$ cat src/rtl/fp_addsub_if.sv
// Start/done handshake bundle for the sequential FP add/subtract unit.
// The master issues operands and the slave returns busy/done/result.
interface fp_addsub_if;
    logic        start;
    logic        op_sub;
    logic [31:0] a;
    logic [31:0] b;
    logic        busy;
    logic        done;
    logic [31:0] result;

    modport master (output start, op_sub, a, b, input busy, done, result);
    modport slave  (input start, op_sub, a, b, output busy, done, result);
endinterface

$ cat src/rtl/fp_addsub_seq.sv
// Multi-cycle IEEE-754 single add/subtract: 1-bit/cycle alignment and normalisation.
// Define FP_ADDSUB_RNE_EN for round-to-nearest-even; otherwise results truncate.
module fp_addsub_seq #(
    parameter int          MAX_ALIGN = 26,
    parameter logic [31:0] QNAN      = 32'h7FC00000
) (
    input  logic       clk,
    input  logic       rst_n,
    fp_addsub_if.slave bus
);
    typedef enum logic [2:0] {IDLE, UNPACK, ALIGN, ADD, NORM, ROUND} state_t;

    localparam logic [7:0] MAX_D = 8'(MAX_ALIGN);

    state_t      state, state_nx;
    logic [31:0] a_r, b_r;
    logic        sa, sb, rs;
    logic [7:0]  d;
    logic [26:0] ma, mb;
    logic [27:0] sum;
    logic [9:0]  re;
    logic [31:0] result;
    logic        done;

    // Mantissa layout: {hidden, frac[22:0], G, R, S}; sum adds a carry bit on top.
    logic [7:0]  ea_u, eb_u;
    logic        a_zero, b_zero, a_inf, b_inf, a_nan, b_nan;
    logic [26:0] ma_u, mb_u;

    assign ea_u   = a_r[30:23];
    assign eb_u   = b_r[30:23];
    assign a_zero = (ea_u == 8'h00);
    assign b_zero = (eb_u == 8'h00);
    assign a_inf  = (ea_u == 8'hFF) && (a_r[22:0] == 23'd0);
    assign b_inf  = (eb_u == 8'hFF) && (b_r[22:0] == 23'd0);
    assign a_nan  = (ea_u == 8'hFF) && (a_r[22:0] != 23'd0);
    assign b_nan  = (eb_u == 8'hFF) && (b_r[22:0] != 23'd0);
    assign ma_u   = a_zero ? 27'd0 : {1'b1, a_r[22:0], 3'b000};
    assign mb_u   = b_zero ? 27'd0 : {1'b1, b_r[22:0], 3'b000};

    logic        spec;
    logic [31:0] spec_res;

    always_comb begin
        spec     = 1'b1;
        spec_res = 32'd0;
        if (a_nan || b_nan)
            spec_res = QNAN;
        else if (a_inf && b_inf)
            spec_res = (a_r[31] != b_r[31]) ? QNAN : a_r;
        else if (a_inf)
            spec_res = a_r;
        else if (b_inf)
            spec_res = b_r;
        else if (a_zero && b_zero)
            spec_res = {a_r[31] & b_r[31], 31'd0};
        else
            spec = 1'b0;
    end

    logic [27:0] add_sum;
    logic        add_sign;

    always_comb begin
        if (sa == sb) begin
            add_sum  = {1'b0, ma} + {1'b0, mb};
            add_sign = sa;
        end else if (ma >= mb) begin
            add_sum  = {1'b0, ma - mb};
            add_sign = sa;
        end else begin
            add_sum  = {1'b0, mb - ma};
            add_sign = sb;
        end
    end

    logic        inc;
    logic [24:0] rnd;
    logic [9:0]  re_r;
    logic [22:0] frac_r;
    logic [31:0] rnd_res;

`ifdef FP_ADDSUB_RNE_EN
    assign inc = sum[2] & (sum[1] | sum[0] | sum[3]);
`else
    assign inc = 1'b0;
`endif

    always_comb begin
        rnd     = {1'b0, sum[26:3]} + {24'd0, inc};
        re_r    = re + {9'd0, rnd[24]};
        // A rounding carry leaves exactly 1.000..0, so the fraction is zero.
        frac_r  = rnd[24] ? 23'd0 : rnd[22:0];
        rnd_res = (re_r >= 10'd255) ? {rs, 8'hFF, 23'd0} : {rs, re_r[7:0], frac_r};
    end

    always_ff @(posedge clk) begin
        if (!rst_n) state <= IDLE;
        else        state <= state_nx;
    end

    always_comb begin
        state_nx = state;
        case (state)
            IDLE:   if (bus.start) state_nx = UNPACK;
            UNPACK: state_nx = spec ? IDLE : ALIGN;
            ALIGN:  if (d == 8'd0 || d == 8'd1 || d > MAX_D) state_nx = ADD;
            ADD:    state_nx = (add_sum == 28'd0) ? IDLE : NORM;
            NORM: begin
                if (sum[27] || sum[26]) state_nx = ROUND;
                else if (re <= 10'd1)   state_nx = IDLE;
            end
            ROUND:  state_nx = IDLE;
            default: state_nx = IDLE;
        endcase
    end

    always_ff @(posedge clk) begin
        if (!rst_n) begin
            result <= 32'd0;
            done   <= 1'b0;
        end else begin
            done <= 1'b0;
            case (state)
                IDLE: if (bus.start) begin
                    a_r <= bus.a;
                    b_r <= {bus.b[31] ^ bus.op_sub, bus.b[30:0]};
                end
                UNPACK: begin
                    if (spec) begin
                        result <= spec_res;
                        done   <= 1'b1;
                    end else if (eb_u > ea_u) begin
                        sa <= b_r[31];  sb <= a_r[31];
                        ma <= mb_u;     mb <= ma_u;
                        re <= {2'b00, eb_u};
                        d  <= eb_u - ea_u;
                    end else begin
                        sa <= a_r[31];  sb <= b_r[31];
                        ma <= ma_u;     mb <= mb_u;
                        re <= {2'b00, ea_u};
                        d  <= ea_u - eb_u;
                    end
                end
                ALIGN: begin
                    if (d > MAX_D) begin
                        mb <= {26'd0, |mb};
                        d  <= 8'd0;
                    end else if (d != 8'd0) begin
                        mb <= {1'b0, mb[26:2], mb[1] | mb[0]};
                        d  <= d - 8'd1;
                    end
                end
                ADD: begin
                    if (add_sum == 28'd0) begin
                        result <= 32'd0;
                        done   <= 1'b1;
                    end else begin
                        sum <= add_sum;
                        rs  <= add_sign;
                    end
                end
                NORM: begin
                    if (sum[27]) begin
                        sum <= {1'b0, sum[27:2], sum[1] | sum[0]};
                        re  <= re + 10'd1;
                    end else if (!sum[26]) begin
                        if (re > 10'd1) begin
                            sum <= {sum[26:0], 1'b0};
                            re  <= re - 10'd1;
                        end else begin
                            // Result would be subnormal: flush.
                            result <= {rs, 31'd0};
                            done   <= 1'b1;
                        end
                    end
                end
                ROUND: begin
                    result <= rnd_res;
                    done   <= 1'b1;
                end
                default: ;
            endcase
        end
    end

    assign bus.busy   = (state != IDLE) || done;
    assign bus.done   = done;
    assign bus.result = result;
endmodule

$ cat src/flat_wrapper.sv
// flat-port wrapper written by rule: the top's interface ports become plain ports
module fp_addsub_seq_flat 
#(
    parameter int          MAX_ALIGN = 26,
    parameter logic [31:0] QNAN      = 32'h7FC00000
)
  (clk, rst_n, bus_start, bus_op_sub, bus_a, bus_b, bus_busy, bus_done, bus_result);
  fp_addsub_if bus_i ();
  input  logic clk;
  input  logic rst_n;
  input wire logic [$bits(bus_i.start)-1:0] bus_start;
  input wire logic [$bits(bus_i.op_sub)-1:0] bus_op_sub;
  input wire logic [$bits(bus_i.a)-1:0] bus_a;
  input wire logic [$bits(bus_i.b)-1:0] bus_b;
  output wire logic [$bits(bus_i.busy)-1:0] bus_busy;
  output wire logic [$bits(bus_i.done)-1:0] bus_done;
  output wire logic [$bits(bus_i.result)-1:0] bus_result;
  assign bus_i.start = bus_start;
  assign bus_i.op_sub = bus_op_sub;
  assign bus_i.a = bus_a;
  assign bus_i.b = bus_b;
  assign bus_busy = bus_i.busy;
  assign bus_done = bus_i.done;
  assign bus_result = bus_i.result;
  fp_addsub_seq #(.MAX_ALIGN(MAX_ALIGN), .QNAN(QNAN)) u_core (.clk(clk), .rst_n(rst_n), .bus(bus_i));
endmodule
$ cat config.mk
export PLATFORM = asap7
export DESIGN_NAME = fp_addsub_seq_flat
export DESIGN_NICKNAME = d
export VERILOG_FILES = /design/src/rtl/fp_addsub_if.sv /design/src/rtl/fp_addsub_seq.sv /design/src/flat_wrapper.sv
export SDC_FILE = /design/constraint.sdc
export NUM_CORES = 1
export LEC_CHECK = 0
export BUFFER_PORTS_ARGS = -buffer_cell BUFx4_ASAP7_75t_R
export CAP_MARGIN = 20
export CORE_ASPECT_RATIO = 1.5
export CORE_MARGIN = 1.2
export CORE_UTILIZATION = 55
export CORNER = BC
export CTS_CLUSTER_DIAMETER = 15
export DETAILED_ROUTE_END_ITERATION = 12
export PLACE_DENSITY = 0.8
export SETUP_SLACK_MARGIN = 5.0
export SLEW_MARGIN = 10
export SYNTH_ARGS = -nofsm -noshare
export SYNTH_HDL_FRONTEND = slang
export SYNTH_SLANG_ARGS = --single-unit
$ cat constraint.sdc
# times in ps, capacitances in fF
create_clock -name clk -period 1300 [get_ports clk]
set_input_delay 390 -clock clk [delete_from_list [all_inputs] [get_ports clk]]
set_output_delay 390 -clock clk [all_outputs]
set_load 5 [all_outputs]
# Word level (Yosys, flattened, before mapping)
# Index checks and enable logic that the tools add are counted.
dict set report op_classes {
  muxes 61
  addsub 8
  bitwise 6
  magnitude_cmp 6
  n_eq_ne 23
  reduce_logical 36
}
# operator count
set op_table {}
lappend op_table {{$mux W32} 11}
lappend op_table {{$mux W27} 9}
lappend op_table {{$pmux W32 S4} 1}
lappend op_table {{$mux W28} 4}
lappend op_table {{$pmux W28 S2} 1}
lappend op_table {{$pmux W27 S2} 1}
lappend op_table {{$sub A27 B27 Y27} 2}
lappend op_table {{$logic_not A23 Y1} 2}
lappend op_table {{$reduce_bool A23 Y1} 2}
lappend op_table {{$mux W10} 4}
lappend op_table {{$mux W8} 5}
lappend op_table {{$mux W31} 1}
lappend op_table {{$add A27 B27 Y28} 1}
lappend op_table {{$logic_not A28 Y1} 1}
lappend op_table {{$ge A27 B27 Y1} 1}
lappend op_table {{$reduce_or A27 Y1} 1}
lappend op_table {{$logic_not A8 Y1} 3}
lappend op_table {{$pmux W10 S2} 1}
lappend op_table {{$eq A8 B8 Y1 const B} 2}
lappend op_table {{$pmux W8 S2} 1}
lappend op_table {{$sub A8 B8 Y8} 2}
lappend op_table {{$mux W3} 5}
lappend op_table {{$pmux W3 S5} 1}
lappend op_table {{$reduce_and A3 Y1} 5}
lappend op_table {{other kinds (35)} 73}
dict set report totals {
  out_inout_bits 34
  elab_cells 154
  register_bits 203
}

# Logic depth before layout (Yosys ltp)
# Gate-level depths: netlist (run 1).
dict set report depth {
  word_depth 9
  depth_mapped 20
  mapped_depth_nobuf 16
}

# Worst setup path before layout (run 1)
# Ideal clock, no wire load.
dict set report synth_path {
  kind {input port to flip-flop}
  from {input rst_n}
  to {register u_core.d[7]}
  path_buffers 1
  t_arrival_ps 506.8
  setup_slack_ps 777.8
  setup_ps 15.4
  stages 8
  cell_sequence {OA21x2 > OA21x2 > BUFx2 > NAND2x1 > AOI211x1 > INVx1 > AOI21x1 > AO32x1}
}
dict set report synth_between {
  elab_chain_cells 1
}
# item line
set synth_lines {}
lappend synth_lines {{start: declaration} flat_wrapper.sv:10} ;# input logic rst_n;
lappend synth_lines {{$reduce_and A4 Y1 (no line)} n/a}
lappend synth_lines {{end signal: assignment} fp_addsub_seq.sv:137} ;# d <= eb_u - ea_u;
lappend synth_lines {{end signal: assignment} fp_addsub_seq.sv:142} ;# d <= ea_u - eb_u;
lappend synth_lines {{end signal: assignment} fp_addsub_seq.sv:151} ;# d <= d - 8'd1;
lappend synth_lines {{end: declaration} fp_addsub_seq.sv:18} ;# logic [7:0] d;
# Every way passes these cells.
# A chain may end at the register's enable or synchronous reset.

# Worst setup path after layout (run 1)
dict set report layout_path {
  from {register u_core.mb[4]}
  to {register u_core.result[23], in the netlist u_core.bus.result[23]}
}
dict set report layout_between {
  elab_chain_cells 6
  elab_cells_between_ends 9
}
# item line
set layout_lines {}
lappend layout_lines {{start: declaration} fp_addsub_seq.sv:19} ;# logic [26:0] ma, mb;
lappend layout_lines {{start signal: assignment} fp_addsub_seq.sv:135} ;# ma <= mb_u; mb <= ma_u;
lappend layout_lines {{start signal: assignment} fp_addsub_seq.sv:140} ;# ma <= ma_u; mb <= mb_u;
lappend layout_lines {{start signal: assignment} fp_addsub_seq.sv:147} ;# mb <= {26'd0, |mb};
lappend layout_lines {{$sub A27 B27 Y27 (tied with other cells)} fp_addsub_seq.sv:72} ;# add_sum = {1'b0, mb - ma};
lappend layout_lines {{$mux W27} fp_addsub_seq.sv:68} ;# end else if (ma >= mb) begin
lappend layout_lines {{$mux W28 (*)} fp_addsub_seq.sv:65} ;# if (sa == sb) begin
lappend layout_lines {{$logic_not A28 Y1 (*)} fp_addsub_seq.sv:155} ;# if (add_sum == 28'd0) begin
lappend layout_lines {{$ne A2 B1 Y1 (no line) (*)} n/a}
lappend layout_lines {{$reduce_and A6 Y1 (no line) (*)} n/a}
lappend layout_lines {{end signal: assignment} fp_addsub_seq.sv:131} ;# result <= spec_res;
lappend layout_lines {{end signal: assignment} fp_addsub_seq.sv:173} ;# result <= {rs, 31'd0};
lappend layout_lines {{end signal: assignment} fp_addsub_seq.sv:179} ;# result <= rnd_res;
lappend layout_lines {{end: declaration} fp_addsub_seq.sv:22} ;# logic [31:0] result;
# Every way passes the cells marked *; elsewhere a longest branch is shown, timed or not.

==> reports/metrics.yaml, run 1 <==
status: "finished, final reports clean"
wl_per_cell_um: 2.60
grt_usage_pct: 12.1
dp_hpwl_um: 4260
min_path_cells: 1
fin_skew_ps: 10.3
hold_buffers: 0
initial_core_util_pct: 56.0
grt_max_degree: 74
syn_inst: 1936
totalWireLength_um: 5440
diodes: 0
path_max_fanout: 36
drt_iter0_markers: 556
yosysWarningCount: 1
chipHeight_um: 27.6
ys_seq_area_share_pct: 25.1
synth_top_area_cell: "DFFHQNx1"
utilization_pct: 59.0
clock_latency_ps: 66
clkTransAtPathRegs_ps: 14
synth-xor-area-share_pct: 4.39
syn_to_final_growth_pct: 5.37
drv_cap: 0
gp_congestion: 0.637
period_needed_ps: 647
cp.required_ps: 1355
async_flop_share_pct: 0
vias_per_cell: 8.76
core.rowCount: 92
synth_top_area_share_pct: 25.1
portBuffers: 101
vias: 18300
synth_cell_types: 47
syn_nets: 2006
layout_common_cells: "DFFHQNx1, INVx1, AO21x1"
r2r_cells: 15
synth_area_um2: 233
n_fill_cell: 2131
core_um2: 416
place_ws_ps: 650
hold_path_class: "flip-flop to flip-flop"
overflow: 0
synth-adder-area-share_pct: 2.15
cts_setup_buffers: 0
grt_pass1_vias: 16400
fmax_ghz: 1.54
arrival_ps: 703
drt_first_pass_iters: 4
tritoncts: "done"
ys_ff_latch: 200
cts_sinks: 200
synthFlopType: "DFFHQNx1"
rsz0062_at_grt: "false"
cts_resized: 0
grt_pass1_wl_um: 8430
drt.antenna.violating_nets: 0
hold_viol: 0
syn_avg_cell_area_um2: 0.120
tightest_slew_ps: 205
final_area_um2: 245
tns_ps: 0
final_common_cell: "DFFHQNx1"
dieArea_um2: 529
fin_crit_sh_pct: 49.8
remaining_drc_errors: 0
synth_compound_area_share_pct: 34.8
root_buffer: "BUFx8"
synth_area_leaders: "DFFHQNx1, AO21x1, OA21x2"
maxSlewViolCount: 0
cts_buffers: 17
die_w_um: 19.2
worstSetupPathType: "flip-flop to flip-flop"
drive_gt1_share_pct: 32.0
dpl_cell_area_um2: 236
cts_max_level: 4
setup_viol: 0
start_kind: "flip-flop"
yosys.area_share.simple_pct: 24.6
nets: 1966
worstSetupEndpointType: "flip-flop"
setup_slack_ps: 653
synth_comb_area_leader: "compound AO/OA/AOI/OAI gates"
relSlewSlack_pct: 36.0
clk_path_buf_depth: 2
io-pin-count: 102
## kinds of logic (layout without fill, tap and decap cells)
logic type | Yosys count | count (layout)
AOI/OAI and AO/OA | 673 | 673
and+or+nand+nor | 624 | 624
buffers and inverters | 339 | 312
DFF | 200 | 200
xor gates and xnor gates | 63 | 63
adders and majority gates | 37 | 37
## state kept, by name, indices dropped and copies added, names as in the netlist
register	count
u_core.a_r	32
u_core.b_r	32
u_core.bus.result	32
u_core.sum	28
u_core.mb	27
u_core.ma	24
u_core.re	10
u_core.d	8
u_core.state	3
u_core.bus.done	1
u_core.rs	1
u_core.sa	1
u_core.sb	1
## metrics by stage
step                instances  hold slack [ps]
global route             2093             40.2
global placement         2060             37.2
floorplan                1936             35.6
CTS                      2093             38.0
detailed placement       2061             37.9
finish                   2093             38.2
## final timing paths
path	start	endpoint	slack (ps)
worst min-delay path	u_core.d[5]	u_core.d[5]	38
worst min register to register	u_core.d[5]	u_core.d[5]	38
worst max register to register	u_core.mb[4]	u_core.bus.result[23]	653
worst max-delay path	u_core.mb[4]	u_core.bus.result[23]	653
## layout make-up
cell class / instances / area, um^2 / area share (%)
timing repair buffer: 107 / 11.0 / 4.48
tap: 184 / 5.37 / 2.19
clock inverter: 15 / 4.17 / 1.70
inverter: 173 / 7.57 / 3.09
sequential: 200 / 58.3 / 23.8
multi-input combinational: 1397 / 153 / 62.6
clock buffer: 17 / 5.31 / 2.16
## critical path: stages, from the launching register on
cell,delay (ps)
DFFHQNx1,50
INVx1,29
FAx1,49
NOR2x1,17
MAJx2,23
OA211x2,25
OA21x2,24
OR4x1,90
AO32x1,50
AO222x2,30
XNOR2x1,18
OR5x1,27
OR4x1,45
AO21x1,83
NOR2x2,37
AOI221x1,21
## synth_stat cells (4+ instances only)
cell	number
MAJx2	35
AOI221x1	15
AO31x2	9
OA31x2	14
BUFx3	15
NAND2x1	110
OAI22x1	28
AO21x1	160
BUFx2	138
AND3x1	74
INVx1	173
AOI22x1	5
AOI21x1	53
XNOR2x1	7
OR2x2	60
OA21x2	108
AO22x1	28
AO32x1	70
NOR2x1	95
XOR2x2	19
OR3x1	85
AND5x1	16
OA22x2	6
AO211x2	7
AND4x1	41
OAI21x1	33
OA222x2	4
OA211x2	75
XNOR2x2	37
OR5x1	11
AOI211x1	10
OR4x1	35
DFFHQNx1	200
BUFx6f	9
AO221x1	42
AND2x2	86
## layer usage
metal	track usage [%]	part of all wire (%)	routed length (um)
M5	4.19	4.8	260
M2	26.1	33	1800
M6	0	0	0
M7	0	0	0
M4	2.31	10	551
M3	26.2	52	2830
Power of run 1 is not shown: default switching activity piles up to over one toggle a cycle in this logic, so the estimate is an artifact.
==> run 2, diff against run 1 <==
Clock period 1300 ps to 610 ps, I/O delays scaled along.
==> run 2 against run 1 <==
Against the previous run: first-iteration DRC count up 9.9%; critical path depth increased by 2; register-to-register slack worse by 600 ps; global-route usage shrank 0.23 points; worst setup slack worse by 600 ps; core utilization barely moved; clock skew decreased by 2.2 ps; flip-flop and latch count is the same; die area unchanged; final cell count up 0.38%; maximum frequency up 16%; critical path type unchanged; critical endpoint is now u_core.bus.result[28]; largest cell class unchanged.
==> reports/metrics.yaml, run 2 (synthesis gave the netlist of run 1 again) <==
clk_path_buf_depth: 2  # unchanged
hp-start: "u_core.d[5]"  # unchanged
hold_buffers: 0  # unchanged
status: "finished, final reports clean"  # unchanged
diodes: 0  # unchanged
relSlewSlack_pct: 38.4  # was 36.0%
tns_ps: 0  # unchanged
drt.antenna.violating_nets: 0  # unchanged
layout_common_cells: "DFFHQNx1, INVx1, AO21x1"  # unchanged
cts_buffers: 17  # unchanged
r2r_cells: 17  # was 15
die_w_um: 19.2  # unchanged
grt_usage_pct: 11.9  # was 12.1%
grt_pass1_wl_um: 8270  # was 8430 um
dp_hpwl_um: 4250  # was 4260 um
portBuffers: 101  # unchanged
fin_skew_ps: 8.14  # was 10.3 ps
setup_viol: 0  # unchanged
overflow: 0  # unchanged
path_max_fanout: 21  # was 36
cp.required_ps: 667  # was 1355 ps
seq_area_um2: 58.3  # unchanged
dieArea_um2: 529  # unchanged
cts_sinks: 200  # unchanged
worstSetupEndpointType: "flip-flop"  # unchanged
root_buffer: "BUFx8"  # unchanged
crit_chain: "INVx1 -> FAx1 -> NOR2x1 -> MAJx2 -> OA211x2 -> OA21x2 -> OR4x1 -> BUFx3 -> AOI22x1 -> NOR3x1 -> OR3x1 -> OR5x1 -> OR4x1 -> AO21x1 -> BUFx6f -> NOR2x2 -> AOI221x1"  # was INVx1 -> FAx1 -> NOR2x1 -> MAJx2 -> OA211x2 -> OA21x2 -> OR4x1 -> AO32x1 -> AO222x2 -> XNOR2x1 -> OR5x1 -> OR4x1 -> AO21x1 -> NOR2x2 -> AOI221x1
vias_per_cell: 8.75  # was 8.76
clock_latency_ps: 64  # was 66 ps
drt_first_pass_iters: 4  # unchanged
rrSetupSlack_ps: 53  # was 653 ps
worstSetupPathType: "flip-flop to flip-flop"  # unchanged
totalWireLength_um: 5380  # was 5440 um
wl_m2_um: 1800  # about the same
core_um2: 416  # unchanged
fmax_ghz: 1.79  # was 1.54 GHz
arrival_ps: 614  # was 703 ps
remaining_drc_errors: 0  # unchanged
hold_viol: 0  # unchanged
drv_cap: 0  # unchanged
route.m3.wl_um: 2860  # was 2830 um
gp_congestion: 0.624  # was 0.637
largest_registers: "u_core.a_r x32, u_core.b_r x32, u_core.bus.result x32"  # unchanged
critPathSlowestCell: "OR4x1"  # unchanged
tightest_slew_ps: 197  # was 205 ps
final_common_cell: "DFFHQNx1"  # unchanged
fin_crit_sh_pct: 91.4  # was 49.8%
vias: 18400  # was 18300
cts_max_level: 4  # unchanged
drt_iter0_markers: 611  # was 556
drive_gt1_share_pct: 32.3  # was 32.0%
clkTransAtPathRegs_ps: 12  # was 14 ps
hold_path_class: "flip-flop to flip-flop"  # unchanged
io-pin-count: 102  # unchanged
route.m4.wl_um: 524  # was 551 um
cts_setup_buffers: 0  # unchanged
min_path_cells: 1  # unchanged
critPathMostFrequentCell: "OR4x1"  # unchanged
core.rowCount: 92  # unchanged
syn_to_final_growth_pct: 5.38  # was 5.37%
wl_per_cell_um: 2.56  # was 2.60 um
nets: 1974  # was 1966
grt_pass1_vias: 16200  # was 16400
reg2reg_to: "u_core.bus.result[28]"  # was u_core.bus.result[23]
maxSlewViolCount: 0  # unchanged
multiInputGateArea_um2: 153  # unchanged
initial_core_util_pct: 56.0  # unchanged
n_fill_cell: 2118  # was 2131
whs_endpoint: "u_core.d[5]"  # unchanged
cts_resized: 0  # unchanged
max_stage_delay_ps: 53  # was 90 ps
reg2reg_from: "u_core.mb[4]"  # unchanged
period_needed_ps: 557  # was 647 ps
rsz0062_at_grt: "false"  # unchanged
tritoncts: "done"  # unchanged
chipHeight_um: 27.6  # unchanged
grt_max_degree: 66  # was 74
start_kind: "flip-flop"  # unchanged
[run 2: changes by cell type in the layout (fill, tap and decap cells not counted), sizes merged]
cell	delta
CKINVDC	-3
INV	+3
BUF	+8
[run 2: worst max path at each step]
stage | startpoint | end | cells past startpoint | slack [ps]
after floorplan | u_core.mb[4] | u_core.bus.result[31] | 19 | 138
after global placement | u_core.mb[4] | u_core.bus.result[27] | 17 | 73
final | u_core.mb[4] | u_core.bus.result[28] | 17 | 53
after global routing | u_core.mb[4] | u_core.bus.result[28] | 17 | 43
after detailed placement | u_core.mb[4] | u_core.bus.result[27] | 17 | 62
after CTS | u_core.mb[4] | u_core.bus.result[28] | 17 | 66
[run 2: through the flow]
stage	instance area (um^2)	setup WS, ps	utilization (%)	hold slack (ps)	instances
detailed placement	236	62.3	56.8	37.8	2069
floorplan	233	138	-	35.6	1936
finish	245	52.7	59.0	38.6	2101
global placement	236	73.0	56.8	37.6	2069
CTS	245	65.8	59.0	37.9	2101
global route	245	42.7	59.0	39.6	2101
[run 2: layout make-up]
| type | count | area share, % |
|---|---|---|
| Multi-Input combinational cell | 1397 | 62.6 |
| Inverter | 173 | 3.09 |
| Timing Repair Buffer | 115 | 4.75 |
| Sequential cell | 200 | 23.8 |
| Tap cell | 184 | 2.19 |
| Clock buffer | 17 | 2.16 |
| Clock inverter | 15 | 1.44 |
[run 2: worst max-delay path, delay by kind of cell, from the launching register on]
family                     cells  cell delay (ps)
AOI/OAI and AO/OA              5              125
adders and majority gates      2               74
DFF                            1               50
and+or+nand+nor                7              193
buffers and inverters          3               92
[run 2: per-layer routing]
layer,vias up,part of all wire (%),track usage [%]
M1,6968,-,-
M5,2,3.7,3.39
M7,-,0,0
M2,9987,33,25.2
M6,2,0,0
M3,1287,53,26.5
M4,148,9.7,2.41
Power of run 2 is left out for the same reason.
==> run 3, diff against run 2 <==
Settings changed: BUFFER_PORTS_ARGS -buffer_cell BUFx4_ASAP7_75t_R to -buffer_cell BUFx2_ASAP7_75t_R, CORE_UTILIZATION 55 to 30, PLACE_DENSITY 0.8 to 0.52, SLEW_MARGIN 10 to default.
==> run 3 against run 2 <==
Against the previous run: non-clock buffer count grew 3; clock skew grew 9.6 ps; wire length grew 19%; global-route usage shrank 3.9 points; clock-buffer cell count grew 2; critical endpoint is now u_core.bus.result[24]; largest cell class unchanged.
==> reports/metrics.yaml, run 3 (synthesis gave the netlist of run 1 again) <==
io-pin-count: 102  # unchanged
portBuffers: 101  # unchanged
drt.antenna.violating_nets: 0  # unchanged
start_kind: "flip-flop"  # unchanged
place_ws_ps: 39.5  # was 62.3 ps
grt_pass1_vias: 16200  # about the same
dieArea_um2: 918  # was 529 um^2
cp_top_family: "compound AO/OA/AOI/OAI gates"  # was simple AND/OR/NAND/NOR gates
vias: 18100  # was 18400
crit_chain: "INVx1 -> FAx1 -> NOR2x1 -> MAJx2 -> OA211x2 -> OA21x2 -> OR4x1 -> BUFx6f -> AO22x1 -> OA211x2 -> AO22x1 -> OR5x1 -> OR4x1 -> AO21x1 -> BUFx6f -> NOR2x2 -> AOI221x1"  # was INVx1 -> FAx1 -> NOR2x1 -> MAJx2 -> OA211x2 -> OA21x2 -> OR4x1 -> BUFx3 -> AOI22x1 -> NOR3x1 -> OR3x1 -> OR5x1 -> OR4x1 -> AO21x1 -> BUFx6f -> NOR2x2 -> AOI221x1
final_cells: 2170  # was 2101
crit_buf_inv: 3  # unchanged
hold_path_class: "flip-flop to flip-flop"  # unchanged
max_stage_delay_ps: 51  # was 53 ps
cts_setup_buffers: 0  # unchanged
core_um2: 765  # was 416 um^2
clkTransAtPathRegs_ps: 13  # was 12 ps
tritoncts: "done"  # unchanged
cp.required_ps: 675  # was 667 ps
vias_per_cell: 8.35  # was 8.75
layout_common_cells: "DFFHQNx1, INVx1, AO21x1"  # unchanged
status: "finished, final reports clean"  # unchanged
n_fill_cell: 3597  # was 2118
arrival_ps: 644  # was 614 ps
root_buffer: "BUFx8"  # unchanged
relSlewSlack_pct: 36.5  # was 38.4%
min_path_cells: 1  # unchanged
overflow: 0  # unchanged
die_w_um: 25.1  # was 19.2 um
drive_gt1_share_pct: 32.4  # was 32.3%
final_common_cell: "DFFHQNx1"  # unchanged
remaining_drc_errors: 0  # unchanged
fin_skew_ps: 17.7  # was 8.14 ps
chipHeight_um: 36.5  # was 27.6 um
cts_buffers: 17  # unchanged
drt_iter0_markers: 570  # was 611
totalWireLength_um: 6390  # was 5380 um
route.m3.wl_um: 3580  # was 2860 um
hold_buffers: 0  # unchanged
initial_core_util_pct: 30.4  # was 56.0%
dp_hpwl_um: 5130  # was 4250 um
r2r_cells: 17  # unchanged
fmax_ghz: 1.73  # was 1.79 GHz
worstSetupPathType: "flip-flop to flip-flop"  # unchanged
period_needed_ps: 579  # was 557 ps
cts_sinks: 200  # unchanged
clock_latency_ps: 76  # was 64 ps
grt_usage_pct: 8.07  # was 11.9%
nets: 1977  # was 1974
route.m4.wl_um: 317  # was 524 um
wl_per_cell_um: 2.94  # was 2.56 um
cts_resized: 0  # unchanged
path_max_fanout: 25  # was 21
drv_cap: 0  # unchanged
hold_viol: 0  # unchanged
rsz0062_at_grt: "false"  # unchanged
core.rowCount: 125  # was 92
clk_path_buf_depth: 2  # unchanged
fin_crit_sh_pct: 94.9  # was 91.4%
worstSetupEndpointType: "flip-flop"  # unchanged
largest_registers: "u_core.a_r x32, u_core.b_r x32, u_core.bus.result x32"  # unchanged
drt_first_pass_iters: 4  # unchanged
dp_cells: 2138  # was 2069
setup_viol: 0  # unchanged
diodes: 0  # unchanged
critPathSlowestCell: "FAx1"  # was OR4x1
maxSlewViolCount: 0  # unchanged
path_depth: 17  # unchanged
tns_ps: 0  # unchanged
cts_max_level: 4  # unchanged
wl_m2_um: 2300  # was 1800 um
tightest_slew_ps: 203  # was 197 ps
grt_max_degree: 49  # was 66
grt_pass1_wl_um: 9390  # was 8270 um
gp_congestion: 0.601  # was 0.624
setup_slack_ps: 31.0  # was 52.7 ps
syn_to_final_growth_pct: 5.07  # was 5.38%
run 3: final cells by class:
cell class / count / area [um^2] / area share [%]
clock inverters: 13 / 3.31 / 1.35
flip-flops and latches: 200 / 58.3 / 23.9
inverters: 173 / 7.57 / 3.10
multi-input cells: 1397 / 153 / 62.8
clock buffers: 19 / 5.50 / 2.25
repair buffers: 118 / 9.03 / 3.69
well taps: 250 / 7.29 / 2.98
run 3: per-layer routing:
layer / vias up / share of wire, % / GRT usage [%]
M7: - / 0 / 0
M6: 0 / 0 / 0
M5: 0 / 3.0 / 2.13
M4: 124 / 5.0 / 1.34
M3: 797 / 56 / 19.0
M2: 10200 / 36 / 16.1
M1: 6975 / - / -
run 3: worst reg2reg max path, stage by stage (launching register included):
cell	delay, ps
DFFHQNx1	50
INVx1	29
FAx1	51
NOR2x1	18
MAJx2	23
OA211x2	26
OA21x2	24
OR4x1	49
BUFx6f	29
AO22x1	24
OA211x2	28
AO22x1	20
OR5x1	32
OR4x1	46
AO21x1	45
BUFx6f	32
NOR2x2	29
AOI221x1	18
run 3: through the flow:
step                      hold slack [ps]  instance area [um^2]  util (%)
after floorplan                      35.6                   233         -
after global placement               37.9                   236      30.8
after detailed placement             38.0                   236      30.8
after CTS                            38.2                   244      31.9
after global routing                 38.8                   244      31.9
final                                38.7                   244      31.9
run 3: final timing paths:
check | startpoint | to | slack, ps
worst max-delay path | u_core.mb[4] | u_core.bus.result[24] | 31
worst min-delay path | u_core.d[5] | u_core.d[5] | 39
worst max register to register | u_core.mb[4] | u_core.bus.result[24] | 31
worst min register to register | u_core.d[5] | u_core.d[5] | 39
Power of run 3 is left out for the same reason.
